## config.mk

```make
export PLATFORM = asap7
export DESIGN_NAME = fifo_flat
export DESIGN_NICKNAME = d
export VERILOG_FILES = /design/src/rtl/fifo_pkg.sv /design/src/rtl/fifo_if.sv /design/src/rtl/fifo_ram_dp.sv /design/src/rtl/fifo.sv /design/src/flat_wrapper.sv
export SDC_FILE = /design/constraint.sdc
export NUM_CORES = 1
export LEC_CHECK = 0
export ABC_AREA = 0
export BUFFER_PORTS_ARGS = -buffer_cell BUFx3_ASAP7_75t_R
export CELL_PAD_IN_SITES_DETAIL_PLACEMENT = 1
export CELL_PAD_IN_SITES_GLOBAL_PLACEMENT = 1
export CORE_UTILIZATION = 40
export CORNER = BC
export DETAILED_ROUTE_END_ITERATION = 8
export PLACE_DENSITY = 0.7
export SYNTH_ARGS = -nofsm -noshare
export SYNTH_HDL_FRONTEND = slang
export SYNTH_SLANG_ARGS = --single-unit
export TNS_END_PERCENT = 1
```

## constraint.sdc

```tcl
# times in ps, capacitances in fF
create_clock -name CLOCK -period 280 [get_ports CLOCK]
set_input_delay 14 -clock CLOCK [delete_from_list [all_inputs] [get_ports CLOCK]]
set_output_delay 14 -clock CLOCK [all_outputs]
set_load 0.5 [all_outputs]
```

## src/rtl/fifo_pkg.sv

```systemverilog
// rtl/fifo_pkg.sv - shared constants and types for the byte FIFO
//
// Purpose : word/pointer/count widths and the matching typedefs used by
//           fifo_if, fifo_ram_dp and fifo.
// Ports   : none (package).

package fifo_pkg;

  localparam int DATA_WIDTH = 8;
  localparam int ADDR_WIDTH = 5;
  localparam int DEPTH      = 2 ** ADDR_WIDTH;

  typedef logic [DATA_WIDTH-1:0] data_t;
  typedef logic [ADDR_WIDTH-1:0] ptr_t;
  // One extra bit so that a completely full FIFO (DEPTH words) is representable.
  typedef logic [ADDR_WIDTH:0]   cnt_t;

endpackage : fifo_pkg

```

## src/rtl/fifo_if.sv

```systemverilog
// rtl/fifo_if.sv - producer/consumer handshake bundle for the byte FIFO
//
// Purpose : groups the push/pop/flush controls and the status/data outputs.
// Signals : CLEAR_N   synchronous active-low flush
//           READ      pop request
//           WRITE     push request
//           DATA_IN   word to push
//           DATA_OUT  current head word (show-ahead, 0 when empty)
//           F_FULL_N  0 when FIFO holds DEPTH words
//           F_EMPTY_N 0 when FIFO holds 0 words
//           USE_DW    word count modulo DEPTH
// Modports: master = producer/consumer side, slave = FIFO side.

interface fifo_if;
  import fifo_pkg::*;

  logic  CLEAR_N;
  logic  READ;
  logic  WRITE;
  data_t DATA_IN;
  data_t DATA_OUT;
  logic  F_FULL_N;
  logic  F_EMPTY_N;
  ptr_t  USE_DW;

  modport master (
    output CLEAR_N, READ, WRITE, DATA_IN,
    input  DATA_OUT, F_FULL_N, F_EMPTY_N, USE_DW
  );

  modport slave (
    input  CLEAR_N, READ, WRITE, DATA_IN,
    output DATA_OUT, F_FULL_N, F_EMPTY_N, USE_DW
  );

endinterface : fifo_if

```

## src/rtl/fifo_ram_dp.sv

```systemverilog
// rtl/fifo_ram_dp.sv - DEPTH x DATA_WIDTH register array, sync write / async read
//
// Purpose : storage for the FIFO; contents are never reset.
// Ports   : clk   write clock (rising edge)
//           we    write enable
//           waddr write address
//           wdata write data
//           raddr read address
//           rdata combinational read data at raddr

module fifo_ram_dp
  import fifo_pkg::*;
(
  input  logic  clk,
  input  logic  we,
  input  ptr_t  waddr,
  input  data_t wdata,
  input  ptr_t  raddr,
  output data_t rdata
);

  data_t mem [DEPTH];

  always_ff @(posedge clk) begin
    if (we) begin
      mem[waddr] <= wdata;
    end
  end

  // Asynchronous read gives the FIFO its zero-latency show-ahead head word.
  assign rdata = mem[raddr];

endmodule : fifo_ram_dp

```

## src/rtl/fifo.sv

```systemverilog
// rtl/fifo.sv - 32-deep single-clock byte FIFO with first-word-fall-through output
//
// Purpose : pointers, fill count, flags and head-word gating around fifo_ram_dp.
// Ports   : CLOCK  single clock, all state updates on rising edge
//           RESET  synchronous active-high reset
//           bus    fifo_if.slave (CLEAR_N, READ, WRITE, DATA_IN in;
//                  DATA_OUT, F_FULL_N, F_EMPTY_N, USE_DW out)

module fifo
  import fifo_pkg::*;
(
  input  logic  CLOCK,
  input  logic  RESET,
  fifo_if.slave bus
);

  ptr_t  wr_ptr;
  ptr_t  rd_ptr;
  cnt_t  count;
  data_t head;

  logic empty_n;
  logic full_n;
  logic flush;
  logic we;
  logic re;

  assign empty_n = (count != '0);
  assign full_n  = (count != cnt_t'(DEPTH));
  assign flush   = RESET | ~bus.CLEAR_N;

  // A write into a full FIFO is only legal when a pop frees the slot on the
  // same edge. A pop from an empty FIFO is dropped, so empty+READ+WRITE is a
  // pure write.
  assign re = bus.READ & empty_n;
  assign we = bus.WRITE & (full_n | bus.READ);

  fifo_ram_dp u_ram (
    .clk   (CLOCK),
    .we    (we & ~flush),
    .waddr (wr_ptr),
    .wdata (bus.DATA_IN),
    .raddr (rd_ptr),
    .rdata (head)
  );

  always_ff @(posedge CLOCK) begin
    if (flush) begin
      wr_ptr <= '0;
      rd_ptr <= '0;
      count  <= '0;
    end else begin
      if (we) begin
        wr_ptr <= wr_ptr + ptr_t'(1);
      end
      if (re) begin
        rd_ptr <= rd_ptr + ptr_t'(1);
      end
      case ({we, re})
        2'b10:   count <= count + cnt_t'(1);
        2'b01:   count <= count - cnt_t'(1);
        default: count <= count;
      endcase
    end
  end

  assign bus.F_EMPTY_N = empty_n;
  assign bus.F_FULL_N  = full_n;
  // Full wraps to 0 here; F_FULL_N tells it apart from empty.
  assign bus.USE_DW    = count[ADDR_WIDTH-1:0];
  // Gate the head so stale storage never shows while empty.
  assign bus.DATA_OUT  = empty_n ? head : '0;

endmodule : fifo

```

## src/flat_wrapper.sv

```systemverilog
// flat-port wrapper written by rule: the top's interface ports become plain ports
module fifo_flat import fifo_pkg::*;
  (CLOCK, RESET, bus_CLEAR_N, bus_READ, bus_WRITE, bus_DATA_IN, bus_DATA_OUT, bus_F_FULL_N, bus_F_EMPTY_N, bus_USE_DW);
  fifo_if bus_i ();
  input  logic CLOCK;
  input  logic RESET;
  input wire logic [$bits(bus_i.CLEAR_N)-1:0] bus_CLEAR_N;
  input wire logic [$bits(bus_i.READ)-1:0] bus_READ;
  input wire logic [$bits(bus_i.WRITE)-1:0] bus_WRITE;
  input wire logic [$bits(bus_i.DATA_IN)-1:0] bus_DATA_IN;
  output wire logic [$bits(bus_i.DATA_OUT)-1:0] bus_DATA_OUT;
  output wire logic [$bits(bus_i.F_FULL_N)-1:0] bus_F_FULL_N;
  output wire logic [$bits(bus_i.F_EMPTY_N)-1:0] bus_F_EMPTY_N;
  output wire logic [$bits(bus_i.USE_DW)-1:0] bus_USE_DW;
  assign bus_i.CLEAR_N = bus_CLEAR_N;
  assign bus_i.READ = bus_READ;
  assign bus_i.WRITE = bus_WRITE;
  assign bus_i.DATA_IN = bus_DATA_IN;
  assign bus_DATA_OUT = bus_i.DATA_OUT;
  assign bus_F_FULL_N = bus_i.F_FULL_N;
  assign bus_F_EMPTY_N = bus_i.F_EMPTY_N;
  assign bus_USE_DW = bus_i.USE_DW;
  fifo u_core (.CLOCK(CLOCK), .RESET(RESET), .bus(bus_i));
endmodule
```

======== Word-level counts from Yosys, hierarchy flattened ========
Memory sizes are Yosys's and may differ from the RTL's. A register that Yosys moved wholly into a read port is not among the register bits.
Cells that the tools add are included.
word-level totals
  bits in registers ....................... 16
  memories kept ........................... 1
  output and inout bits ................... 15
  input port bits ......................... 13
  RAM bits ................................ 256
operators by class
  reduce and logical (&&, ||, !) cells .... 2
  equal/unequal tests ..................... 3
  add/sub/neg operators ................... 4
  bitwise operators ....................... 7
  muxes and demuxes ....................... 6
memory list
  memory            words  bits a word  read ports  clocked after Yosys merged registers in  wr ports  line               text
  u_core.u_ram.mem  32     8            1           1                                        1         fifo_ram_dp.sv:22  data_t mem [DEPTH];
operators by type and width
  kind                                                                    number
  6-bit case mux with 2 select lines                                      1
  5-bit by 1-bit adder with 5-bit output (second input constant)          2
  5-bit 2-to-1 mux                                                        2
  8-bit 2-to-1 mux                                                        1
  6-bit by 1-bit adder with 6-bit output (second input constant)          1
  6-bit != test (second input constant)                                   1
  6-bit nonzero test                                                      1
  6-bit by 1-bit subtractor with 6-bit output (second input constant)     1
  1-bit AND                                                               3
  2-bit by 1-bit equality test with 1-bit output (second input constant)  1
  2-bit equality test (second input constant)                             1
  1-bit 2-to-1 mux                                                        2
  1-bit NOT                                                               2
  1-bit bitwise OR                                                        2
  2-bit nonzero test                                                      1

======== Logic depth before layout (Yosys ltp) ========
Gate-level depths: netlist (run 1).
  word-level depth ........................ 6
  depth in mapped cells ................... 10
  depth with buffers taken out ............ 8

======== Modules after synthesis ========
From an unflattened synthesis (run 1), not the netlist that was laid out.
unflattened totals
  cell total of the unflattened synthesis .. 1507
  area total of the unflattened synthesis .. 189.744 sq um
by module, submodules not included
  module       area each (sq um)  times used  cells an instance  sequential area each (sq um)
  fifo_ram_dp  174.814            1           1386               74.650
  fifo         14.930             1           121                4.666

======== Worst setup path after synthesis (run 1) ========
OpenSTA, ideal clock, no wires.
  path kind ............................... register -> register
  from .................................... reg u_core.count[2]
  to ...................................... reg u_core.count[4]
  arrival time ............................ 253.8 ps
  slack ................................... 11.2 ps
  stages on the path, launching flop included .. 11
  required time ........................... 265.0 ps
  cells stage by stage .................... DFFHQNx1 BUFx6f AND5x1 BUFx6f AOI211x1 FAx1 OR3x1 NOR2x1 OA21x2 XNOR2x2 AND2x2
on the way
  cells in the longest elaborated chain, start to end .. 5
RTL lines
  what                                                                                          line        text
  start: declaration                                                                            fifo.sv:19  cnt_t count;
  start signal: assignment                                                                      fifo.sv:60  2'b10: count <= count + cnt_t'(1);
  start signal: assignment                                                                      fifo.sv:61  2'b01: count <= count - cnt_t'(1);
  start signal: assignment                                                                      fifo.sv:62  default: count <= count;
  6-bit != test                                                                                 fifo.sv:29  assign full_n = (count != cnt_t'(DEPTH));
  1-bit bitwise OR                                                                              fifo.sv:36  assign we = bus.WRITE & (full_n | bus.READ);
  1-bit AND                                                                                     fifo.sv:36
  2-bit by 1-bit equality test with 1-bit output / 2-bit equality test (equally long branches)  fifo.sv:59  case ({we, re})
  6-bit case mux with 2 select lines / 2-bit nonzero test (equally long branches)               n/a
Parallel ways exist; a longest one is shown, timed or not.
A chain may end at the register's enable or synchronous reset.

==> results of run 1 <==
-- timing repair --
item / CTS / global route
hold endpoints to repair: 259 / 3
pin swaps: 3 / 3
setup endpoints to repair: 8 / 8
gates resized for setup: 28 / 6
gates cloned: 3 / 4
hold buffers: 19 / 1
setup buffers: 2 / 2
-- final cells by class --
class,count,area (sq um)
Fill cell,2967,277
Clock buffer,26,6.28
Multi-Input combinational cell,999,95.3
Inverter,151,6.60
Sequential cell,277,80.8
Clock inverter,1,0.0729
Tap cell,162,4.72
Timing Repair Buffer,98,10.4
-- layer usage --
metal / wire length, microns / up-vias
M7: 0 / -
M6: 0 / 0
M5: 64 / 0
M4: 293 / 41
M3: 2160 / 470
M2: 1860 / 7480
M1: - / 5115
-- critical path, delay by kind of cell (launching register included) --
kind | cells | cell delay, ps
simple gates | 5 | 87
flops | 1 | 54
buf+inv | 3 | 54
compound gates | 1 | 20
-- flip-flops by register name (all words and copies together), names as in the netlist, named ones only --
name / count
u_core.rd_ptr: 5
u_core.u_ram.mem: 256
u_core.count: 6
u_core.wr_ptr: 5
-- cells in the mapped netlist, drive strengths merged --
cell and n:
AOI21 1, OAI21 4, XNOR2 7, DFFHQN 277, AND4 11, XOR2 3
OR2 7, AOI211 1, FA 1, OA211 130, AO31 1, AND5 4
AO32 1, OR5 1, OR3 88, OR4 7, AND3 36, AO21 161
NAND3 2, INV 151, OA21 138, AND2 24, NAND2 254, NOR2 117
BUF 141
-- per-stage QoR --
step	instance area, sq um	hold slack, ps	std cells	power, W
final	204	-0.160	1714	0.00303
after global routing	204	0.778	1714	0.00310
after CTS	203	0.364	1707	0.00305
after detailed placement	194	44.8	1656	0.00192
after global placement	194	44.7	1656	0.00192
after floorplan	194	17.6	1568	0.00188
-- kinds of logic after synthesis --
| logic type | after synthesis | share of synthesized area |
|---|---|---|
| AO/OA/AOI/OAI | 437 | 0.229 |
| XOR/XNOR | 10 | 0.00826 |
| adder cells (fa/ha/maj) | 1 | 0.00105 |
| buffers and inverters | 292 | 0.0933 |
| flip-flops | 277 | 0.416 |
| AND/OR/NAND/NOR | 551 | 0.252 |
-- power groups by stage --
stage	clock network [W]	logic, W	registers, W
floorplan	0	0.000241	0.00164
global placement	0	0.000282	0.00164
detailed placement	0	0.000284	0.00164
CTS	0.00116	0.000292	0.00159
global route	0.00120	0.000305	0.00159
finish	0.00116	0.000291	0.00159
-- cells in the final DEF (no fill, tap or decap), drive strengths merged --
master,count
OR5,1
XNOR2,7
OR3,88
OA21,138
OR4,7
AOI211,1
OA211,130
NOR2,117
NAND3,2
FA,1
BUF,124
AO21,161
AO32,1
AO31,1
AND5,4
OR2,7
INV,152
XOR2,3
AND4,11
DFFHQN,277
AND2,24
AOI21,1
AND3,36
OAI21,4
NAND2,254
-- final timing paths --
| check | from | end | slack (ps) |
|---|---|---|---|
| max | flop | bus_DATA_OUT[6] | -28 |
| min | bus_DATA_IN[5] | u_core.u_ram.mem[11][5]$_DFFE_PP_ | -0.2 |
| max reg2reg | u_core.count[4]$_SDFFE_PP0P_ | u_core.u_ram.mem[31][7]$_DFFE_PP_ | 22 |
| min reg2reg | u_core.rd_ptr[3]$_SDFFE_PP0P_ | flop | 45 |
==> impl_metrics.py, run 1 <==
metrics = {
    "power": {
        "seq_power_share": 0.523,
        "pwr-share-clk": 0.381,
        "combPwrFrac": 0.096,
        "leakage_nw": 148,
        "p_per_area_nw_per_um2": 14900,
        "vdd_drop_max_uv": 6860,
        "swShare": 0.232,
        "intPower_w": 0.00233,
        "p_switching_w": 0.000703,
    },
    "die": {
        "die_y_microns": 24.0,
        "start_util": 0.404,
        "core_sq_um": 481,
        "ios": 28,
        "die_width_microns": 24.0,
        "dieArea_sq_um": 577,
        "rows": 81,
    },
    "synth": {
        "syn-cell-area_sq_um": 194,
        "netlist_instances": 1568,
        "netlist.area_leader.share": 0.416,
        "syn_nets": 1582,
        "synth-seq-area-share": 0.416,
        "synthTopCellsByArea": "DFFHQNx1 42%, NAND2x1 11%, OA211x2 7.8%, AO21x1 7.3%, OA21x2 7.3%",
        "synth_area_per_cell_sq_um": 0.124,
        "synth-seq-cells": 277,
        "synth_top_cell_by_area": "DFFHQNx1",
        "ys_types": 31,
        "ys_warn_count": 1,
    },
    "clock_network": {
        "cts_tree": "done",
        "numCtsBuffers": 16,
        "insertion_delay_ps": 69,
        "cts_max_level": 1,
        "clockRootBuffer": "BUFx8",
        "ctsLongestPathBuffers": 3,
        "clock-sinks": 277,
        "clkTransAtPathRegs_ps": 17,
    },
    "timing": {
        "finalHoldViolCount": 1,
        "layout_min_cycle_time_ps": 308,
        "tns_ps": -207,
        "finalSetupViolCount": 8,
        "max_freq_mhz": 3250,
        "worst_slack_ps": -27.7,
        "fin_crit_sh": 1.10,
        "skew_ps": 9.50,
        "tightest_slew_ps": 113,
        "whs_ps": -0.160,
        "rsz0062_at_grt": "yes",
        "slew_headroom": 0.648,
        "slew_violations": 0,
    },
    "min_path": {
        "worstHoldPathCells": 3,
        "hold_class": "input pin to flop",
    },
    "route": {
        "vias": 13100,
        "first_pass_iters": 4,
        "drt-total-wl_microns": 4380,
        "avgRoutedWirePerCell_microns": 2.55,
        "drcViolationCount": 0,
        "via_per_inst": 7.65,
        "ant_nets": 0,
        "first_iter_violations": 284,
    },
    "layout": {
        "diodes": 0,
        "fin_nets": 1557,
        "syn_to_final_growth_pct": 5.14,
        "drive_gt1_frac": 0.282,
        "final_util": 0.425,
    },
    "critical_path": {
        "critical_path_arrival_ps": 294,
        "cp-end-kind": "primary output",
        "cp_data_required_time_ps": 266,
        "worstSetupStartpointType": "flop",
        "worstSetupPathType": "flop to primary output",
        "cp_slowest_cell": "DFFHQNx3",
        "cp_slowest_stage_delay_ps": 54,
        "worstPathCellList": "BUFx12f > BUFx12f > NAND2x1 > OA211x2 > OR3x1 > AND3x1 > OR3x1 > AND4x1 > BUFx3",
        "r2r_cells": 7,
        "crit_fanout": 18,
    },
    "grt": {
        "overflow": 0,
        "busiest_layer": "M2",
        "grt_max_degree": 35,
        "use_m3": 0.185,
        "grt_pass1_vias": 12200,
        "grtUsageTotal": 0.0888,
        "grtUsagem2": 0.218,
        "use_m4": 0.0134,
        "grt_pass1_wl_microns": 6650,
    },
    "run_status": {
        "violations": "negative hold slack, negative setup slack",
        "status": "finished with violations",
    },
    "run": {
        "cap_viol_max_count": 0,
    },
    "placement": {
        "portBuffers": 27,
        "dp_hpwl_microns": 2730,
        "place_ws_ps": 22.4,
        "routabilityCongestion": 0.556,
    },
}
Note: power is estimated with default switching activity, not from simulation.
==> run 2, diff against run 1 <==
--- a/config.mk
+++ b/config.mk
@@ -11,6 +11,7 @@
 export CELL_PAD_IN_SITES_GLOBAL_PLACEMENT = 1
 export CORE_UTILIZATION = 40
 export CORNER = BC
+export CTS_BUF_LIST = BUFx8_ASAP7_75t_R
 export DETAILED_ROUTE_END_ITERATION = 8
 export PLACE_DENSITY = 0.7
 export SYNTH_ARGS = -nofsm -noshare
==> impl_metrics.py, run 2 (synthesis gave the netlist of run 1 again) <==
metrics = {
    "run_status": {
        "status": "finished with violations",
        "violations": "negative setup slack",
    },
    "critical_path": {
        "worstSetupPathType": "flop to primary output",
        "critical_path_arrival_ps": 292,
        "crit_fanout": 12,
        "critPathBufInv": 3,
        "crit_family": "simple AND/OR/NAND/NOR gates",
        "cp_slowest_cell": "DFFHQNx3",
        "cp_data_required_time_ps": 266,
        "cp-end-kind": "primary output",
        "cp_slowest_stage_delay_ps": 51,
        "worstPathCellList": "BUFx12f > BUFx12f > NAND2x1 > OA211x2 > OR3x1 > AND3x1 > OR3x1 > AND4x1 > BUFx3",
        "worstSetupStartpointType": "flop",
    },
    "clock_network": {
        "cts_max_level": 2,
        "clock-sinks": 277,
        "clockRootBuffer": "BUFx8",
        "insertion_delay_ps": 64,
        "cts_tree": "done",
        "numCtsBuffers": 36,
        "ctsLongestPathBuffers": 3,
        "clkTransAtPathRegs_ps": 11,
    },
    "run": {
        "cap_viol_max_count": 0,
    },
    "grt": {
        "use_m4": 0.0202,
        "use_m3": 0.185,
        "grt_pass1_vias": 12400,
        "overflow": 0,
        "grt_max_degree": 35,
        "grtUsagem2": 0.220,
        "grtUsageTotal": 0.0912,
        "grt_pass1_wl_microns": 6750,
        "busiest_layer": "M2",
    },
    "die": {
        "start_util": 0.404,
        "rows": 81,
        "die_y_microns": 24.0,
        "ios": 28,
        "core_sq_um": 481,
        "dieArea_sq_um": 577,
        "die_width_microns": 24.0,
    },
    "timing": {
        "fin_crit_sh": 1.09,
        "finalHoldViolCount": 0,
        "finalSetupViolCount": 8,
        "worst_slack_ps": -26.2,
        "whs_ps": 2.37,
        "slew_violations": 0,
        "max_freq_mhz": 3270,
        "tightest_slew_ps": 118,
        "layout_min_cycle_time_ps": 306,
        "slew_headroom": 0.632,
        "skew_ps": 5.66,
        "rsz0062_at_grt": "yes",
    },
    "layout": {
        "syn_to_final_growth_pct": 6.17,
        "layout_common_cells": "276 x DFFHQNx1, 254 x NAND2x1, 161 x AO21x1, 160 x INVx1, 138 x OA21x2",
        "fin_nets": 1570,
        "layout_commonest_cell": "DFFHQNx1",
        "drive_gt1_frac": 0.288,
        "reg.largest.list": "u_core.u_ram.mem (256), u_core.count (6)",
        "final_util": 0.429,
        "largest_reg_flops": 256,
        "largest_register": "u_core.u_ram.mem",
        "diodes": 0,
    },
    "route": {
        "avgRoutedWirePerCell_microns": 2.54,
        "drcViolationCount": 0,
        "first_pass_iters": 4,
        "vias": 13200,
        "ant_nets": 0,
        "drt-total-wl_microns": 4410,
        "first_iter_violations": 333,
        "via_per_inst": 7.60,
    },
    "placement": {
        "portBuffers": 27,
        "routabilityCongestion": 0.556,
        "dp_hpwl_microns": 2730,
    },
    "power": {
        "vdd_drop_max_uv": 5540,
        "leakage_nw": 149,
        "power.total_w": 0.00322,
        "p_per_area_nw_per_um2": 15600,
    },
    "min_path": {
        "hold_class": "input pin to flop",
    },
}
[run 2: cell types whose count changed in the layout (fill, tap and decap cells not counted), moves of 3 or more]
cell     before  now
BUFx12        3    0
BUFx16f      14    0
BUFx2        23   16
BUFx4f        8    3
BUFx8         3   47
INVx1       151  160
[run 2: routing by layer]
metal	part of all wire	routed length [microns]	up-vias
M7	0	0	-
M6	0	0	0
M5	0.020	87	0
M4	0.068	301	73
M3	0.49	2140	476
M2	0.43	1880	7522
M1	-	-	5154
[run 2: worst min-delay path, stage by stage]
cell    delay (ps)
BUFx2           10
BUFx3           28
OA21x2          24
[run 2: final timing paths]
check	from	to	slack, ps	depth (start not counted)
setup reg to reg	u_core.count[4]$_SDFFE_PP0P_	u_core.u_ram.mem[15][0]$_DFFE_PP_	14	7
hold reg to reg	u_core.u_ram.mem[31][1]$_DFFE_PP_	u_core.u_ram.mem[31][1]$_DFFE_PP_	45	2
hold / removal	bus_DATA_IN[7]	u_core.u_ram.mem[19][7]$_DFFE_PP_	2	3
setup / recovery	flop	bus_DATA_OUT[0]	-26	9
[run 2: through the flow]
step,instance area [sq um],setup WS (ps),TNS (ps),instances
final,206,-26.2,-193,1740
after global routing,206,-35.0,-268,1740
after CTS,206,-23.5,-181,1739
after detailed placement,194,22.4,0,1656
after global placement,194,25.6,0,1656
after floorplan,194,11.2,0,1568
[run 2: cell type report]
class	count	area, sq um
Sequential cell	277	80.8
Multi-Input combinational cell	999	95.3
Clock inverter	13	0.729
Fill cell	2984	275
Timing Repair Buffer	91	9.77
Inverter	151	6.60
Clock buffer	47	8.22
Tap cell	162	4.72
[run 2: report_power, final]
part           internal [W]  total [W]  switching (W)
Clock              0.000769    0.00134       0.000568
Combinational      0.000161   0.000290       0.000128
Sequential          0.00156    0.00159      0.0000357
Total               0.00249    0.00322       0.000732
[run 2: repair_timing]
action                                  in CTS  in global routing
setup buffers                                2                  0
resized for setup                           30                  1
pin swaps                                    4                  3
endpoints found under the setup margin       8                  8
hold buffers                                16                  0
endpoints found under the hold margin      239                  0
gates cloned                                 5                  1
==> run 3, diff against run 2 <==
--- a/config.mk
+++ b/config.mk
@@ -7,13 +7,12 @@
 export LEC_CHECK = 0
 export ABC_AREA = 0
 export BUFFER_PORTS_ARGS = -buffer_cell BUFx3_ASAP7_75t_R
-export CELL_PAD_IN_SITES_DETAIL_PLACEMENT = 1
-export CELL_PAD_IN_SITES_GLOBAL_PLACEMENT = 1
+export CORE_MARGIN = 1.2
 export CORE_UTILIZATION = 40
 export CORNER = BC
 export CTS_BUF_LIST = BUFx8_ASAP7_75t_R
 export DETAILED_ROUTE_END_ITERATION = 8
-export PLACE_DENSITY = 0.7
+export PLACE_DENSITY = 0.59
 export SYNTH_ARGS = -nofsm -noshare
 export SYNTH_HDL_FRONTEND = slang
 export SYNTH_SLANG_ARGS = --single-unit
==> impl_metrics.py, run 3 (synthesis gave the netlist of run 1 again) <==
metrics = {
    "clock_network": {
        "cts_tree": "done",
        "clock-sinks": 277,
        "clkTransAtPathRegs_ps": 12,
        "clockRootBuffer": "BUFx8",
        "numCtsBuffers": 35,
        "insertion_delay_ps": 64,
        "ctsLongestPathBuffers": 3,
        "cts_max_level": 2,
    },
    "route": {
        "ant_nets": 0,
        "via_per_inst": 7.43,
        "dr_wl_m3_microns": 1920,
        "vias": 12900,
        "drcViolationCount": 0,
        "top_layer_used": "M5",
        "avgRoutedWirePerCell_microns": 2.33,
        "first_pass_iters": 4,
        "wl_m4_microns": 323,
        "drt-total-wl_microns": 4060,
        "drt-m2-wl_microns": 1760,
        "first_iter_violations": 322,
    },
    "layout": {
        "diodes": 0,
        "layout_common_cells": "276 x DFFHQNx1, 253 x NAND2x1, 162 x INVx1, 161 x AO21x1, 138 x OA21x2",
        "reg.largest.list": "u_core.u_ram.mem (256), u_core.count (6)",
        "drive_gt1_frac": 0.289,
        "stdcell_count": 1743,
        "layout_commonest_cell": "DFFHQNx1",
        "final_util": 0.429,
        "fin_nets": 1572,
        "multi_input_area_sq_um": 95.3,
        "final_area_sq_um": 206,
        "fillCellCount": 2423,
        "seq_area_sq_um": 80.8,
        "largest_register": "u_core.u_ram.mem",
        "largest_reg_flops": 256,
        "syn_to_final_growth_pct": 6.14,
    },
    "timing": {
        "worst_slack_ps": -23.3,
        "slew_headroom": 0.612,
        "finalSetupViolCount": 8,
        "layout_min_cycle_time_ps": 303,
        "rsz0062_at_grt": "yes",
        "max_freq_mhz": 3300,
        "skew_ps": 4.96,
        "finalHoldViolCount": 0,
        "slew_violations": 0,
        "tightest_slew_ps": 124,
        "fin_crit_sh": 1.08,
    },
    "critical_path": {
        "cp_slowest_stage_delay_ps": 51,
        "cp-end-kind": "primary output",
        "critPathBufInv": 3,
        "r2r_cells": 6,
        "cp_slowest_cell": "DFFHQNx3",
        "crit_family": "simple AND/OR/NAND/NOR gates",
        "worstSetupStartpointType": "flop",
        "cp_data_required_time_ps": 266,
        "critical_path_arrival_ps": 289,
        "crit_fanout": 16,
        "cpMostUsedCell": "OR3x1",
        "r2r_start": "u_core.count[4]$_SDFFE_PP0P_",
        "worstSetupPathType": "flop to primary output",
        "worstPathCellList": "BUFx6f > BUFx12f > NAND2x1 > OA211x2 > OR3x1 > AND3x1 > OR3x1 > AND4x1 > BUFx3",
        "r2r_setup_slack_ps": 27,
        "timing.rr.end": "u_core.u_ram.mem[14][2]$_DFFE_PP_",
    },
    "power": {
        "vdd_drop_max_uv": 6270,
        "leakage_nw": 149,
        "p_per_area_nw_per_um2": 15500,
    },
    "grt": {
        "grt_pass1_vias": 11500,
        "grtUsageTotal": 0.0822,
        "grt_max_degree": 40,
        "grt_pass1_wl_microns": 6220,
        "overflow": 0,
    },
    "run_status": {
        "violations": "negative setup slack",
        "status": "finished with violations",
    },
    "placement": {
        "routabilityCongestion": 0.544,
        "dp_cells": 1661,
        "place_ws_ps": 27.7,
        "place_area_sq_um": 194,
        "portBuffers": 27,
        "dp_hpwl_microns": 2470,
    },
    "min_path": {
        "hold_class": "input pin to flop",
        "worstHoldPathCells": 3,
        "min_to": "u_core.u_ram.mem[16][6]$_DFFE_PP_",
        "hold_path_startpoint": "bus_DATA_IN[6]",
    },
    "die": {
        "core_sq_um": 481,
        "dieArea_sq_um": 597,
        "die_y_microns": 24.4,
        "ios": 28,
        "start_util": 0.404,
        "die_width_microns": 24.4,
        "rows": 81,
    },
    "run": {
        "cap_viol_max_count": 0,
    },
}
-- run 3: worst max path at each step --
stage / from / to / slack (ps) / cells past startpoint
floorplan: u_core.count[2]$_SDFFE_PP0P_ / u_core.count[4]$_SDFFE_PP0P_ / 11 / 10
global placement: flop / bus_DATA_OUT[7] / 29 / 8
detailed placement: u_core.count[4]$_SDFFE_PP0P_ / u_core.u_ram.mem[14][3]$_DFFE_PP_ / 28 / 6
CTS: flop / bus_DATA_OUT[1] / -21 / 9
global route: flop / bus_DATA_OUT[0] / -31 / 9
finish: flop / bus_DATA_OUT[0] / -23 / 9
-- run 3: area by class of cell --
type                    instances  share of cell area
clock buffers                  46              0.0391
clock inverters                14             0.00326
inverters                     151              0.0321
multi-input cells             999               0.463
flip-flops and latches        277               0.392
well taps                     162              0.0229
repair buffers                 94              0.0479
-- run 3: what timing repair did --
action / CTS / global route
hold buffers: 19 / 0
gates resized for setup: 16 / 5
setup buffers: 3 / 0
setup endpoints to repair: 8 / 8
hold endpoints to repair: 230 / 0
pin swaps: 3 / 5
-- run 3: report_power, final --
part | total, W | switching, W | internal (W)
clock network | 0.00131 | 0.000555 | 0.000751
registers | 0.00159 | 0.0000353 | 0.00156
logic | 0.000288 | 0.000125 | 0.000162
-- run 3: per-layer routing --
layer	vias up	GRT usage
M1	5159	-
M2	7151	0.205
M3	572	0.161
M4	65	0.0216
M5	0	0.0130
M6	0	0
M7	-	0
-- run 3: worst reg2reg max path, stage delays in order (launching register included) --
cell      delay (ps)
DFFHQNx1          46
AND5x1            42
NAND3x1           14
AND5x1            34
BUFx3             36
NAND2x1           48
OA21x2            25
-- run 3: per-stage QoR --
stage	hold WS (ps)	total power, W	setup TNS, ps
global placement	44.6	0.00192	0
detailed placement	44.6	0.00192	0
finish	0.691	0.00318	-153
floorplan	17.6	0.00188	0
global route	0.0615	0.00327	-229
CTS	0.00484	0.00320	-156
